==> src/rtl/counter_ctrl_pkg.sv <==
// Shared definitions for the counter run-control sequencer.
// The state encoding is also read by the status and debug logic.
package counter_ctrl_pkg;

  typedef enum logic [1:0] {
    ST_IDLE = 2'd0,
    ST_RUN  = 2'd1,
    ST_HOLD = 2'd2,
    ST_DONE = 2'd3
  } ctrl_state_t;

endpackage

==> src/rtl/counter_ctrl_if.sv <==
// Configuration handshake, run-control and status bundle for counter_ctrl.
// The controller is the slave; software/config logic is the master.
interface counter_ctrl_if #(
  parameter int WIDTH = 5
) ();

  logic             cfg_valid;
  logic             cfg_ready;
  logic [WIDTH-1:0] cfg_limit;
  logic             cfg_periodic;
  logic             start;
  logic             stop;
  logic [WIDTH-1:0] count;
  logic             busy;
  logic             done;

  modport master (
    output cfg_valid, cfg_limit, cfg_periodic, start, stop,
    input  cfg_ready, count, busy, done
  );

  modport slave (
    input  cfg_valid, cfg_limit, cfg_periodic, start, stop,
    output cfg_ready, count, busy, done
  );

endinterface

==> src/rtl/counter_ctrl_count_core.sv <==
// WIDTH-bit count register with a ripple-carry incrementer.
// clr (load zero) has priority over en (increment).
module count_core #(
  parameter int WIDTH = 5
) (
  input  logic             clock,
  input  logic             reset,
  input  logic             en,
  input  logic             clr,
  output logic [WIDTH-1:0] q
);

  logic [WIDTH-1:0] q_q;
  logic [WIDTH-1:0] inc;

  // Explicit half-adder chain; carry-in of 1 gives q+1 modulo 2**WIDTH.
  always_comb begin
    logic c;
    c = 1'b1;
    for (int i = 0; i < WIDTH; i++) begin
      inc[i] = q_q[i] ^ c;
      c      = q_q[i] & c;
    end
  end

  always_ff @(posedge clock or negedge reset) begin
    if (!reset) begin
      q_q <= '0;
    end else if (clr) begin
      q_q <= '0;
    end else if (en) begin
      q_q <= inc;
    end
  end

  assign q = q_q;

endmodule

==> src/rtl/counter_ctrl.sv <==
// Run-control sequencer for an up-counter: terminal value, start/pause/resume,
// one-shot or auto-reload, and a one-cycle done pulse per terminal event.
module counter_ctrl
  import counter_ctrl_pkg::*;
#(
  parameter int               WIDTH         = 5,
  parameter logic [WIDTH-1:0] DEFAULT_LIMIT = '1
) (
  input  logic          clock,
  input  logic          reset,
  counter_ctrl_if.slave bus
);

  ctrl_state_t      state_q;
  logic [WIDTH-1:0] limit_q;
  logic             periodic_q;
  logic             done_q;
  logic [WIDTH-1:0] count_q;
  logic             core_en;
  logic             core_clr;
  logic             cfg_fire;
  logic             at_limit;

  assign bus.cfg_ready = (state_q == ST_IDLE) || (state_q == ST_DONE);
  assign cfg_fire      = bus.cfg_valid && bus.cfg_ready;
  assign at_limit      = (count_q == limit_q);

  // Counter control: a one-shot terminal asserts neither en nor clr, so count parks at limit.
  always_comb begin
    core_en  = 1'b0;
    core_clr = 1'b0;
    unique case (state_q)
      ST_IDLE, ST_DONE: core_clr = cfg_fire || bus.start;
      ST_RUN: begin
        if (!bus.stop) begin
          if (at_limit) core_clr = periodic_q;
          else          core_en  = 1'b1;
        end
      end
      default: ;
    endcase
  end

  always_ff @(posedge clock or negedge reset) begin
    if (!reset) begin
      state_q    <= ST_IDLE;
      limit_q    <= DEFAULT_LIMIT;
      periodic_q <= 1'b0;
      done_q     <= 1'b0;
    end else begin
      done_q <= 1'b0;
      unique case (state_q)
        ST_IDLE, ST_DONE: begin
          if (cfg_fire) begin
            limit_q    <= bus.cfg_limit;
            periodic_q <= bus.cfg_periodic;
          end
          if (bus.start) state_q <= ST_RUN;
        end
        ST_RUN: begin
          if (bus.stop) begin
            state_q <= ST_HOLD;
          end else if (at_limit) begin
            done_q <= 1'b1;
            if (!periodic_q) state_q <= ST_DONE;
          end
        end
        ST_HOLD: begin
          if (bus.start && !bus.stop) state_q <= ST_RUN;
        end
        default: state_q <= ST_IDLE;
      endcase
    end
  end

  count_core #(.WIDTH(WIDTH)) u_core (
    .clock (clock),
    .reset (reset),
    .en    (core_en),
    .clr   (core_clr),
    .q     (count_q)
  );

  assign bus.count = count_q;
  assign bus.busy  = (state_q == ST_RUN) || (state_q == ST_HOLD);
  assign bus.done  = done_q;

endmodule
==> src/flat_wrapper.sv <==
// flat-port wrapper written by rule: the top's interface ports become plain ports
module counter_ctrl_flat import counter_ctrl_pkg::*;
#(
  parameter int               WIDTH         = 5,
  parameter logic [WIDTH-1:0] DEFAULT_LIMIT = '1
)
  (clock, reset, bus_cfg_valid, bus_cfg_limit, bus_cfg_periodic, bus_start, bus_stop, bus_cfg_ready, bus_count, bus_busy, bus_done);
  counter_ctrl_if #(.WIDTH(WIDTH)) bus_i ();
  input  logic clock;
  input  logic reset;
  input wire logic [$bits(bus_i.cfg_valid)-1:0] bus_cfg_valid;
  input wire logic [$bits(bus_i.cfg_limit)-1:0] bus_cfg_limit;
  input wire logic [$bits(bus_i.cfg_periodic)-1:0] bus_cfg_periodic;
  input wire logic [$bits(bus_i.start)-1:0] bus_start;
  input wire logic [$bits(bus_i.stop)-1:0] bus_stop;
  output wire logic [$bits(bus_i.cfg_ready)-1:0] bus_cfg_ready;
  output wire logic [$bits(bus_i.count)-1:0] bus_count;
  output wire logic [$bits(bus_i.busy)-1:0] bus_busy;
  output wire logic [$bits(bus_i.done)-1:0] bus_done;
  assign bus_i.cfg_valid = bus_cfg_valid;
  assign bus_i.cfg_limit = bus_cfg_limit;
  assign bus_i.cfg_periodic = bus_cfg_periodic;
  assign bus_i.start = bus_start;
  assign bus_i.stop = bus_stop;
  assign bus_cfg_ready = bus_i.cfg_ready;
  assign bus_count = bus_i.count;
  assign bus_busy = bus_i.busy;
  assign bus_done = bus_i.done;
  counter_ctrl #(.WIDTH(WIDTH), .DEFAULT_LIMIT(DEFAULT_LIMIT)) u_core (.clock(clock), .reset(reset), .bus(bus_i));
endmodule
==> config.mk <==
export PLATFORM = asap7
export DESIGN_NAME = counter_ctrl_flat
export DESIGN_NICKNAME = d
export VERILOG_FILES = /design/src/rtl/counter_ctrl_pkg.sv /design/src/rtl/counter_ctrl_if.sv /design/src/rtl/counter_ctrl_count_core.sv /design/src/rtl/counter_ctrl.sv /design/src/flat_wrapper.sv
export SDC_FILE = /design/constraint.sdc
export NUM_CORES = 1
export LEC_CHECK = 0
export ABC_AREA = 1
export BUFFER_PORTS_ARGS = -buffer_cell BUFx3_ASAP7_75t_R
export CAP_MARGIN = 10
export CORE_UTILIZATION = 44
export CORNER = TC
export CTS_CLUSTER_SIZE = 28
export DETAILED_ROUTE_END_ITERATION = 10
export HOLD_SLACK_MARGIN = 10.0
export PLACE_DENSITY = 0.73
export SETUP_SLACK_MARGIN = 30.0
export SKIP_CTS_REPAIR_TIMING = 1
export SLEW_MARGIN = 20
export SYNTH_ARGS = -nofsm -noshare
export SYNTH_HDL_FRONTEND = slang
export SYNTH_SLANG_ARGS = --single-unit
==> constraint.sdc <==
# times in ps, capacitances in fF
create_clock -name clock -period 220 [get_ports clock]
set_input_delay 11 -clock clock [delete_from_list [all_inputs] [get_ports clock]]
set_output_delay 11 -clock clock [all_outputs]
set_load 5 [all_outputs]
# Word level (Yosys, flattened, before mapping)
# Index checks and enable logic that the tools add are counted.
dict set report totals {
  ff_bits 14
  out_inout_bits 8
  elab_cells 49
}
dict set report op_classes {
  eq_ne 8
  mux 17
  bitwise_logic 8
  n_reduce_logical 11
}
# operator n
set ops {}
lappend ops {{2-to-1 mux 2 bit} 5}
lappend ops {{2-to-1 mux 5 bit} 2}
lappend ops {{2-to-1 mux 1 bit} 8}
lappend ops {{case mux 2 bit (3 select lines)} 1}
lappend ops {{== test 5 bit} 1}
lappend ops {{== test 2 bit, second input constant} 2}
lappend ops {{AND reduction 4 bit} 1}
lappend ops {{bitwise XOR 1 bit} 4}
lappend ops {{bitwise AND 1 bit} 3}
lappend ops {{logical OR 1 bit} 3}
lappend ops {{inequality test 3 x 2 -> 1 bit, second input constant} 1}
lappend ops {{inequality test 3 bit, second input constant} 1}
lappend ops {{== test 2 x 1 -> 1 bit, second input constant} 1}
lappend ops {{logical AND 1 bit} 2}
lappend ops {{zero test 2 bit} 1}
lappend ops {{inequality test 2 x 1 -> 1 bit, second input constant} 1}
lappend ops {{inequality test 2 bit, second input constant} 1}
lappend ops {{case mux 1 bit (2 select lines)} 1}
lappend ops {{AND reduction 2 bit} 1}
lappend ops {{nonzero test 2 bit} 1}
lappend ops {{OR reduction 2 bit} 1}
lappend ops {{zero test 1 bit} 1}
lappend ops {{NOT 1 bit} 1}

# Depth between registers and ports, before layout
# Gate-level depths: netlist (run 1).
dict set report depth {
  depth_word 6
  mapped_depth 8
  ltp_nobuf 8
}

# Hierarchy
# From an unflattened synthesis (run 1), not the netlist that was laid out.
dict set report unflattened {
  cells_unflattened 90
  area_unflattened_um2 12.787
}
# mod n_inst cells_each area_each_um2 seq_area_each_um2
set modules_own_cells {}
lappend modules_own_cells {counter_ctrl 1 59 8.384 3.412}
lappend modules_own_cells {count_core 1 31 4.403 1.895}

# Worst setup path before layout (run 1)
# Ideal clock, no wire load.
dict set report synth_timing {
  kind {reg2reg}
  startpoint {register u_core.state_q[1]}
  endpoint {register u_core.u_core.q_q[2], in the netlist u_core.u_core.q[2]}
  arrival_ps 223.1
  setup_slack_ps -24.7
  stages_incl_launch_ff 8
  n_path_buf 0
  period_less_slack_ps 244.7
  cell_sequence {DFFASRHQNx1 > INVx4 > NOR2x2 > NOR2x2 > OA21x2 > AOI21x1 > OAI21x1 > NOR2x2}
}
dict set report synth_via {
  elab_chain_len 6
  elab_cells_between_ends 11
  classes_between {2 x eq/ne; 3 x mux; 6 x reduce/logical}
}
# element line_no
set synth_lines {}
lappend synth_lines {{from (decl)} counter_ctrl.sv:14} ;# ctrl_state_t state_q;
lappend synth_lines {{from (signal assigned)} counter_ctrl.sv:46} ;# state_q <= ST_IDLE;
lappend synth_lines {{from (signal assigned)} counter_ctrl.sv:58} ;# if (bus.start) state_q <= ST_RUN;
lappend synth_lines {{from (signal assigned)} counter_ctrl.sv:62} ;# state_q <= ST_HOLD;
lappend synth_lines {{== test 2 bit or zero test 2 bit (tied branches)} counter_ctrl.sv:24} ;# assign bus.cfg_ready = (state_q == ST_IDLE) || (state_q == ST_DONE);
lappend synth_lines {{logical OR 1 bit (*)} counter_ctrl.sv:24}
lappend synth_lines {{named net bus_cfg_ready} flat_wrapper.sv:16} ;# output wire logic [$bits(bus_i.cfg_ready)-1:0] bus_cfg_ready;
lappend synth_lines {{logical AND 1 bit (*)} counter_ctrl.sv:25} ;# assign cfg_fire = bus.cfg_valid && bus.cfg_ready;
lappend synth_lines {{logical OR 1 bit (*)} counter_ctrl.sv:33} ;# ST_IDLE, ST_DONE: core_clr = cfg_fire || bus.start;
lappend synth_lines {{case mux 1 bit (2 select lines) (*)} counter_ctrl.sv:32} ;# unique case (state_q)
lappend synth_lines {{2-to-1 mux 5 bit or nonzero test 2 bit (tied branches)} n/a}
lappend synth_lines {{to (signal assigned)} counter_ctrl_count_core.sv:32} ;# q_q <= inc;
lappend synth_lines {{to (decl)} counter_ctrl_count_core.sv:13} ;# logic [WIDTH-1:0] q_q;
# Mark *: on every way through the listed nets, which the timed path passes. The rest lies on a longest branch.
# A chain may end at the register's enable or synchronous reset.

# Final worst setup path (run 1)
dict set report layout_timing {
  startpoint {register u_core.limit_q[3]}
  endpoint {register u_core.u_core.q_q[0], in the netlist u_core.u_core.q[0]}
}
dict set report layout_via {
  elab_chain_len 5
  elab_cells_between_ends 9
  classes_between {1 x eq/ne; 7 x mux; 1 x reduce/logical}
}
# element line_no
set layout_lines {}
lappend layout_lines {{from (decl)} counter_ctrl.sv:15} ;# logic [WIDTH-1:0] limit_q;
lappend layout_lines {{from (signal assigned)} counter_ctrl.sv:55} ;# limit_q <= bus.cfg_limit;
lappend layout_lines {{== test 5 bit (*)} counter_ctrl.sv:26} ;# assign at_limit = (count_q == limit_q);
lappend layout_lines {{2-to-1 mux 1 bit} counter_ctrl.sv:36} ;# if (at_limit) core_clr = periodic_q;
lappend layout_lines {{2-to-1 mux 1 bit} counter_ctrl.sv:35} ;# if (!bus.stop) begin
lappend layout_lines {{case mux 1 bit (2 select lines) or 2-to-1 mux 1 bit (tied branches)} counter_ctrl.sv:32}
lappend layout_lines {{2-to-1 mux 5 bit or nonzero test 2 bit (tied branches)} n/a}
# Mark *: on every way between the ends. The rest lies on a longest branch, timed or not.

==> impl_metrics.toml, run 1 <==
[clock_tree]
cts.sinks = 14
cts_made_buffers = 3
cts.clk_slew.worst_paths_ps = 27
clock_latency_ps = 43
cts_buffer_depth = 2
cts.htree.levels = 1
cts_tree = "done"
root_buffer = "BUFx2"

[setup_path]
endpoint_kind = "flip-flop"
cp.arrival_ps = 263
cp_max_fo = 5
rrSetupSlack_ps = -16
criticalPathCategory = "flip-flop to flip-flop"
critPathRequiredTime_ps = 246
max_stage_delay_ps = 72
cp_slowest_cell = "DFFASRHQNx1"
startpoint_type = "flip-flop"
path_cells = "XNOR2x2, NAND3x1, NOR2x1, AOI21x1, AND3x2"

[detailed_routing]
wl_um = 237
m2_length_um = 83
wl_per_cell_um = 1.13
via_per_inst = 4.73
m4RoutedLength_um = 14
drt-pass1-iter-count = 4
m3WireLength_um = 131
vias = 989
drcViolationCount = 0
drt_iter0_markers = 7
ant_nets = 0

[floorplan]
start_util_pct = 45.4
die-width_um = 7.51
num_rows = 20
io_pins = 19
core_um2 = 29.5
die_h_um = 7.51
design.die.area_um2 = 56.4

[yosys]
yosys.area.top_type = "DFFASRHQNx1"
synthCells = 94
synth_top_cell_area_share_pct = 39.7
synth_area_leaders = "DFFASRHQNx1 (40%), NOR2x1 (8.5%), NAND2x1 (7.2%), NOR2x2 (6.5%), AO21x1 (3.9%)"
synth_top_cells_by_count = "DFFASRHQNx1 (14), NOR2x1 (13), NAND2x1 (11)"
synth_most_common_cell = "DFFASRHQNx1"
synth.yosys.seq_area_share_pct = 39.7
yosysWarnings = 1
synth_area_um2 = 13.4
synth_cell_types = 25
async_reset_ff_share_pct = 100
ys_ff_latch = 14
syn_avg_cell_area_um2 = 0.142
synth_ff_type = "DFFASRHQNx1"

[run_status]
violations = "negative setup slack"
status = "finished, violations left"

[sta]
setup_viol = 15
min_period_ps = 236
worstMarginPinSlew_ps = 69.5
slew_headroom_pct = 78.3
fin_ws_ps = -16.2
drv_slew = 0
whs_ps = 11.0
worst_clock_skew_ps = 3.48
fin_crit_sh_pct = 107
final-hold-violation-count = 0
rsz0062_at_grt = "yes"
fmax_mhz = 4230

[place]
port_buffers = 18
gp_congestion = 0.469
dp_hpwl_um = 193

[hold_path]
hp-class = "primary input to flip-flop"

[power]
total_power_uw = 571
p_per_area_nw_per_um2 = 27500
leakage_uw = 0.0169
peakVddDrop_v = 0.0130

[run]
drv_cap = 0

[layout]
n_antenna_cell = 0
drive_gt1_share_pct = 53.3
final_core_util_pct = 70.6
syn_to_final_growth_pct = 55.6
fin_nets = 181
nFillCells = 163

[global_route]
gr-total-overflow = 0
grt_pass1_vias = 920
grt_max_degree = 15
grt_usage_pct = 5.22
grt_pass1_wl_um = 377
-- final timing paths --
check,startpoint,to,cells after the start
max in group asynchronous,reset,u_core.limit_q[0],4
min in group asynchronous,reset,u_core.u_core.q[1],4
min,bus_cfg_valid,u_core.limit_q[1],3
min reg2reg,u_core.periodic_q,u_core.periodic_q,2
max,u_core.limit_q[3],u_core.u_core.q[0],5
max reg2reg,u_core.limit_q[3],u_core.u_core.q[0],5
-- layer usage --
| metal | part of all wire [%] | GRT usage, % | vias to the layer above |
|---|---|---|---|
| M1 | - | - | 421 |
| M2 | 35 | 10.2 | 522 |
| M3 | 55 | 10.8 | 30 |
| M4 | 5.9 | 2.16 | 16 |
| M5 | 2.5 | 2.42 | 0 |
| M6 | 0 | 0 | 0 |
| M7 | 0 | 0 | - |
-- area by class of cell --
type / instances / area [um^2] / share of cell area (%)
Multi-Input combinational cell: 64 / 7.17 / 34.5
Timing Repair Buffer: 59 / 5.37 / 25.8
Sequential cell: 14 / 5.31 / 25.5
Tap cell: 40 / 1.17 / 5.61
Inverter: 14 / 0.787 / 3.78
Tie cell: 14 / 0.612 / 2.94
Clock buffer: 4 / 0.394 / 1.89
-- logic make-up (layout without fill, tap and decap cells) --
group / Yosys count / after routing / synth area share [%]
and+or+nand+nor: 42 / 42 / 32.8
other: 1 / 14 / 0.327
buffers and inverters: 15 / 77 / 6.32
DFF: 14 / 14 / 39.7
AOI/OAI and AO/OA: 14 / 14 / 11.0
xor gates and xnor gates: 8 / 8 / 9.81
-- layout by cell type (no fill, tap or decap) --
cell type | netlist | routed
AND3x1 | 3 | 3
DFFASRHQNx1 | 14 | 14
INVx2 | 3 | 7
NOR2x2 | 6 | 6
BUFx8 | 0 | 1
NOR2x1 | 13 | 13
INVx3 | 0 | 1
BUFx6f | 1 | 8
INVx4 | 1 | 1
XNOR2x2 | 3 | 3
AOI21x1 | 3 | 3
AND2x2 | 2 | 2
TIEHIx1 | 1 | 14
AO21x1 | 6 | 6
BUFx3 | 0 | 33
AOI22x1 | 1 | 1
AND3x2 | 1 | 1
NAND2x1 | 11 | 11
XOR2x2 | 3 | 3
AND2x4 | 1 | 1
NOR3x1 | 1 | 1
INVx1 | 10 | 5
NAND2x2 | 1 | 1
OR4x1 | 1 | 1
NAND3x1 | 2 | 2
OA21x2 | 1 | 1
XOR2x1 | 2 | 2
OAI21x1 | 3 | 3
BUFx2 | 0 | 21
-- sequential cells by signal, summed over array words and instances (netlist names) --
register / count
u_core.limit_q: 5
u_core.u_core.q: 5
u_core.state_q: 2
u_core.bus.done: 1
u_core.periodic_q: 1
-- per-stage QoR --
stage / setup WS, ps / setup TNS, ps / instance area [um^2] / cells
floorplan: -24.6 / -179 / 13.9 / 107
CTS: -18.7 / -141 / 18.6 / 186
global placement: -11.6 / -58.2 / 18.2 / 182
finish: -16.2 / -105 / 20.8 / 209
global route: -23.4 / -229 / 20.8 / 209
detailed placement: -16.9 / -79.8 / 18.2 / 182
-- worst max-delay path, delay by kind of cell (launching register included) --
| family | cells | cell delay [ps] |
|---|---|---|
| DFF | 1 | 72 |
| and+or+nand+nor | 3 | 73 |
| xor gates and xnor gates | 1 | 42 |
| AOI/OAI and AO/OA | 1 | 31 |
-- power breakdown --
part,leakage (uW),internal (uW),switching (uW),total (uW)
Clock,0.000443,29.2,25.4,54.5
Combinational,0.0142,197,192,389
Sequential,0.00225,102,26.1,128
Total,0.0169,328,244,571
Note: power is estimated with default switching activity, not from simulation.
==> run 2: changes to the inputs <==
--- a/config.mk
+++ b/config.mk
@@ -13,7 +13,8 @@
 export CTS_CLUSTER_SIZE = 28
 export DETAILED_ROUTE_END_ITERATION = 10
 export HOLD_SLACK_MARGIN = 10.0
-export PLACE_DENSITY = 0.73
+export PLACE_DENSITY = 0.74
+export RECOVER_POWER = 25
 export SETUP_SLACK_MARGIN = 30.0
 export SKIP_CTS_REPAIR_TIMING = 1
 export SLEW_MARGIN = 20
==> impl_metrics.toml, run 2 (synthesis results as in run 1) <==
[run_status]
status = "finished, violations left"
violations = "negative setup slack"

[sta]
final-hold-violation-count = 0
slew_headroom_pct = 78.8
drv_slew = 0
fin_crit_sh_pct = 107
worst_clock_skew_ps = 2.95
fmax_mhz = 4230
worstMarginPinSlew_ps = 67.8
fin_ws_ps = -16.4
rsz0062_at_grt = "yes"
min_period_ps = 236
setup_viol = 12

[floorplan]
core_um2 = 29.5
start_util_pct = 45.4
die-width_um = 7.51
die_h_um = 7.51
num_rows = 20
io_pins = 19
design.die.area_um2 = 56.4

[clock_tree]
cts_made_buffers = 3
clock_latency_ps = 42
cts_buffer_depth = 2
cts_tree = "done"
cts.sinks = 14
cts.htree.levels = 1
cts.clk_slew.worst_paths_ps = 26
root_buffer = "BUFx2"

[setup_path]
criticalPathCategory = "flip-flop to flip-flop"
endpoint_kind = "flip-flop"
cp_max_fo = 5
critPathRequiredTime_ps = 248
critical_path.startpoint = "u_core.u_core.q[3]"
cp.arrival_ps = 264
r2r-start = "u_core.u_core.q[3]"
startpoint_type = "flip-flop"

[layout]
layout_common_cells = "BUFx3 (33), BUFx2 (21), DFFASRHQNx1 (14), TIEHIx1 (14), NOR2x1 (12)"
fin_nets = 181
n_antenna_cell = 0
final_common_cell = "BUFx3"
syn_to_final_growth_pct = 57.3
drive_gt1_share_pct = 53.8
final_cells = 209

[global_route]
gr-total-overflow = 0
grt_usage_pct = 5.31
grt_max_degree = 15
grt_pass1_vias = 925
grt_pass1_wl_um = 380

[place]
gp_congestion = 0.468
dpl_worst_slack_ps = -16.9
port_buffers = 18
dp.cells = 182
dp_hpwl_um = 186

[detailed_routing]
drcViolationCount = 0
ant_nets = 0
drt-pass1-iter-count = 2
vias = 1029
drt_iter0_markers = 7
wl_um = 248
wl_per_cell_um = 1.19
via_per_inst = 4.92

[power]
peakVddDrop_v = 0.0121
p_per_area_nw_per_um2 = 27700
leakage_uw = 0.0173

[hold_path]
min_from = "bus_stop"
hp-class = "primary input to flip-flop"

[run]
drv_cap = 0
run 2: cell count changes in the layout (fill, tap and decap cells not counted):
cell | before | now
INVx1 | 5 | 6
INVx2 | 7 | 6
NAND2x1 | 11 | 10
BUFx12f | 0 | 1
NOR2x1 | 13 | 12
NAND2x2 | 1 | 2
BUFx6f | 8 | 7
NOR2x2 | 6 | 7
run 2: worst paths after layout:
kind / depth (start not counted) / end / slack (ps)
max: 6 / u_core.u_core.q[2] / -16
min: 4 / u_core.state_q[0] / 13
max reg2reg: 6 / u_core.u_core.q[2] / -16
min reg2reg: 2 / u_core.periodic_q / 77
max in group asynchronous: 4 / u_core.limit_q[3] / 161
min in group asynchronous: 4 / u_core.periodic_q / 16
run 2: stage by stage:
step / instance area [um^2] / total power (uW) / util, % / hold WS (ps) / TNS, ps
2_1_floorplan: 13.9 / 382 / - / -15.7 / -179
3_3_place_gp: 18.2 / 480 / 61.7 / 13.3 / -54.9
3_5_place_dp: 18.2 / 485 / 61.7 / 13.5 / -78.0
4_1_cts: 18.6 / 539 / 63.0 / -37.5 / -132
5_1_grt: 21.0 / 604 / 71.4 / 12.8 / -204
6_report: 21.0 / 583 / 71.4 / 13.5 / -89.2
run 2: cell type report:
type	instances	area [um^2]
clock buffers	4	0.394
inverters	14	0.773
multi-input cells	64	7.29
repair buffers	59	5.48
fillers	144	8.43
well taps	40	1.17
tie cells	14	0.612
flip-flops and latches	14	5.31
run 2: worst max-delay path, cell delays in order, from the launching register on:
cell         delay (ps)
DFFASRHQNx1          70
XNOR2x2              42
NAND3x1              22
NOR2x1               16
AOI21x1              32
OAI21x1              26
NOR2x2               12
run 2: layer usage:
| layer | GRT usage (%) | up-vias | part of all wire, % | wire, um |
|---|---|---|---|---|
| M1 | - | 422 | - | - |
| M2 | 10.3 | 556 | 34 | 84 |
| M3 | 11.0 | 37 | 55 | 136 |
| M4 | 1.80 | 14 | 5.6 | 14 |
| M5 | 2.86 | 0 | 5.2 | 13 |
| M6 | 0 | 0 | 0 | 0 |
| M7 | 0 | - | 0 | 0 |
run 2: report_power, final:
group          leakage (uW)  switching [uW]  internal, uW  total [uW]
Combinational        0.0146             200           203         403
Clock              0.000443            24.3          29.2        53.5
Sequential          0.00225            24.7           102         127
Total                0.0173             249           335         583
==> run 3: changes to the inputs <==
--- a/config.mk
+++ b/config.mk
@@ -10,6 +10,7 @@
 export CAP_MARGIN = 10
 export CORE_UTILIZATION = 44
 export CORNER = TC
+export CTS_BUF_LIST = BUFx8_ASAP7_75t_R BUFx16f_ASAP7_75t_R
 export CTS_CLUSTER_SIZE = 28
 export DETAILED_ROUTE_END_ITERATION = 10
 export HOLD_SLACK_MARGIN = 10.0
==> impl_metrics.toml, run 3 (synthesis results as in run 1) <==
[sta]
fin_crit_sh_pct = 107
slew_headroom_pct = 79.0
drv_slew = 0
worst_clock_skew_ps = 1.26
min_period_ps = 236
final-hold-violation-count = 0
rsz0062_at_grt = "yes"
worstMarginPinSlew_ps = 67.1
fmax_mhz = 4230
fin_ws_ps = -16.2
whs_ps = 16.7
setup_viol = 9

[layout]
layout_common_cells = "BUFx3 (33), BUFx2 (18), DFFASRHQNx1 (14), TIEHIx1 (14), NOR2x1 (12)"
final_cells = 209
drive_gt1_share_pct = 53.3
n_antenna_cell = 0
multiInputGateArea_um2 = 7.38
finalInstanceArea_um2 = 21.2
syn_to_final_growth_pct = 58.8
final_core_util_pct = 72.1
nFillCells = 133
final_common_cell = "BUFx3"
fin_nets = 181
seq_area_um2 = 5.31

[global_route]
grt_max_degree = 15
grt_usage_pct = 5.41
grt_pass1_vias = 940
grt_pass1_wl_um = 390
gr-total-overflow = 0

[run_status]
status = "finished, violations left"
violations = "negative setup slack"

[power]
power_switching_share_pct = 41.0
pwr-share-seq_pct = 20.5
total_power_uw = 626
leakage_uw = 0.0173
p_sw_uw = 257
pwr-share-comb_pct = 65.4
internal_power_uw = 370
pwr-share-clk_pct = 14.1
peakVddDrop_v = 0.0152
p_per_area_nw_per_um2 = 29500

[detailed_routing]
ant_nets = 0
drcViolationCount = 0
drt_iter0_markers = 15
vias = 1042
wl_um = 260
via_per_inst = 4.99
wl_per_cell_um = 1.24
drt-pass1-iter-count = 2

[place]
dp.cells = 182
port_buffers = 18
dp_hpwl_um = 186
gp_congestion = 0.468
post_dp_cell_area_um2 = 18.2

[floorplan]
design.die.area_um2 = 56.4
die-width_um = 7.51
num_rows = 20
io_pins = 19
core_um2 = 29.5
die_h_um = 7.51
start_util_pct = 45.4

[setup_path]
startpoint_type = "flip-flop"
endpoint_kind = "flip-flop"
critPathRequiredTime_ps = 247
cp.arrival_ps = 263
cp_max_fo = 5
criticalPathCategory = "flip-flop to flip-flop"

[clock_tree]
cts_made_buffers = 3
root_buffer = "BUFx8"
cts.htree.levels = 1
clock_latency_ps = 43
cts_buffer_depth = 2
cts.sinks = 14
cts_tree = "done"
cts.clk_slew.worst_paths_ps = 13

[hold_path]
hp-class = "primary input to flip-flop"

[run]
drv_cap = 0
run 3: critical path, stage by stage (launching register included):
cell	delay (ps)
DFFASRHQNx1	68
XOR2x1	33
NOR2x2	20
INVx2	13
NOR2x1	14
AOI21x1	32
OAI21x1	25
NOR2x2	13
run 3: layout make-up:
type	count	share of cell area, %
tie	14	2.88
tap	40	5.49
inverter	14	3.57
clock buffer	4	3.30
timing repair buffer	58	25.0
multi-input combinational	65	34.8
sequential	14	25.0
run 3: final timing paths:
path	endpoint	depth (start not counted)	slack, ps	from
min in group asynchronous	u_core.periodic_q	4	19	reset
max in group asynchronous	u_core.limit_q[3]	4	161	reset
min	u_core.state_q[0]	4	17	bus_stop
min reg2reg	u_core.periodic_q	2	77	u_core.periodic_q
max reg2reg	u_core.u_core.q[2]	7	-16	u_core.u_core.q[1]
max	u_core.u_core.q[2]	7	-16	u_core.u_core.q[1]
run 3: per-stage QoR:
stage          setup TNS (ps)  setup slack [ps]
6_report                -89.1             -16.2
5_1_grt                  -162             -22.9
4_1_cts                  -113             -18.1
3_5_place_dp            -78.0             -16.9
3_3_place_gp            -54.9             -11.4
2_1_floorplan            -179             -24.6
run 3: power by group through the flow:
| stage | clock [uW] | combinational (uW) | sequential (uW) |
|---|---|---|---|
| floorplan | 0 | 245 | 137 |
| global placement | 0 | 351 | 129 |
| detailed placement | 0 | 355 | 130 |
| CTS | 87.8 | 359 | 129 |
| global route | 89.6 | 425 | 130 |
| finish | 88.2 | 410 | 128 |
run 3: routing by layer:
metal | GRT usage [%] | up-vias | wire [um]
M5 | 2.64 | 0 | 13
M7 | 0 | - | 0
M4 | 1.58 | 18 | 13
M3 | 11.4 | 43 | 142
M6 | 0 | 0 | 0
M2 | 10.8 | 558 | 90
M1 | - | 423 | -
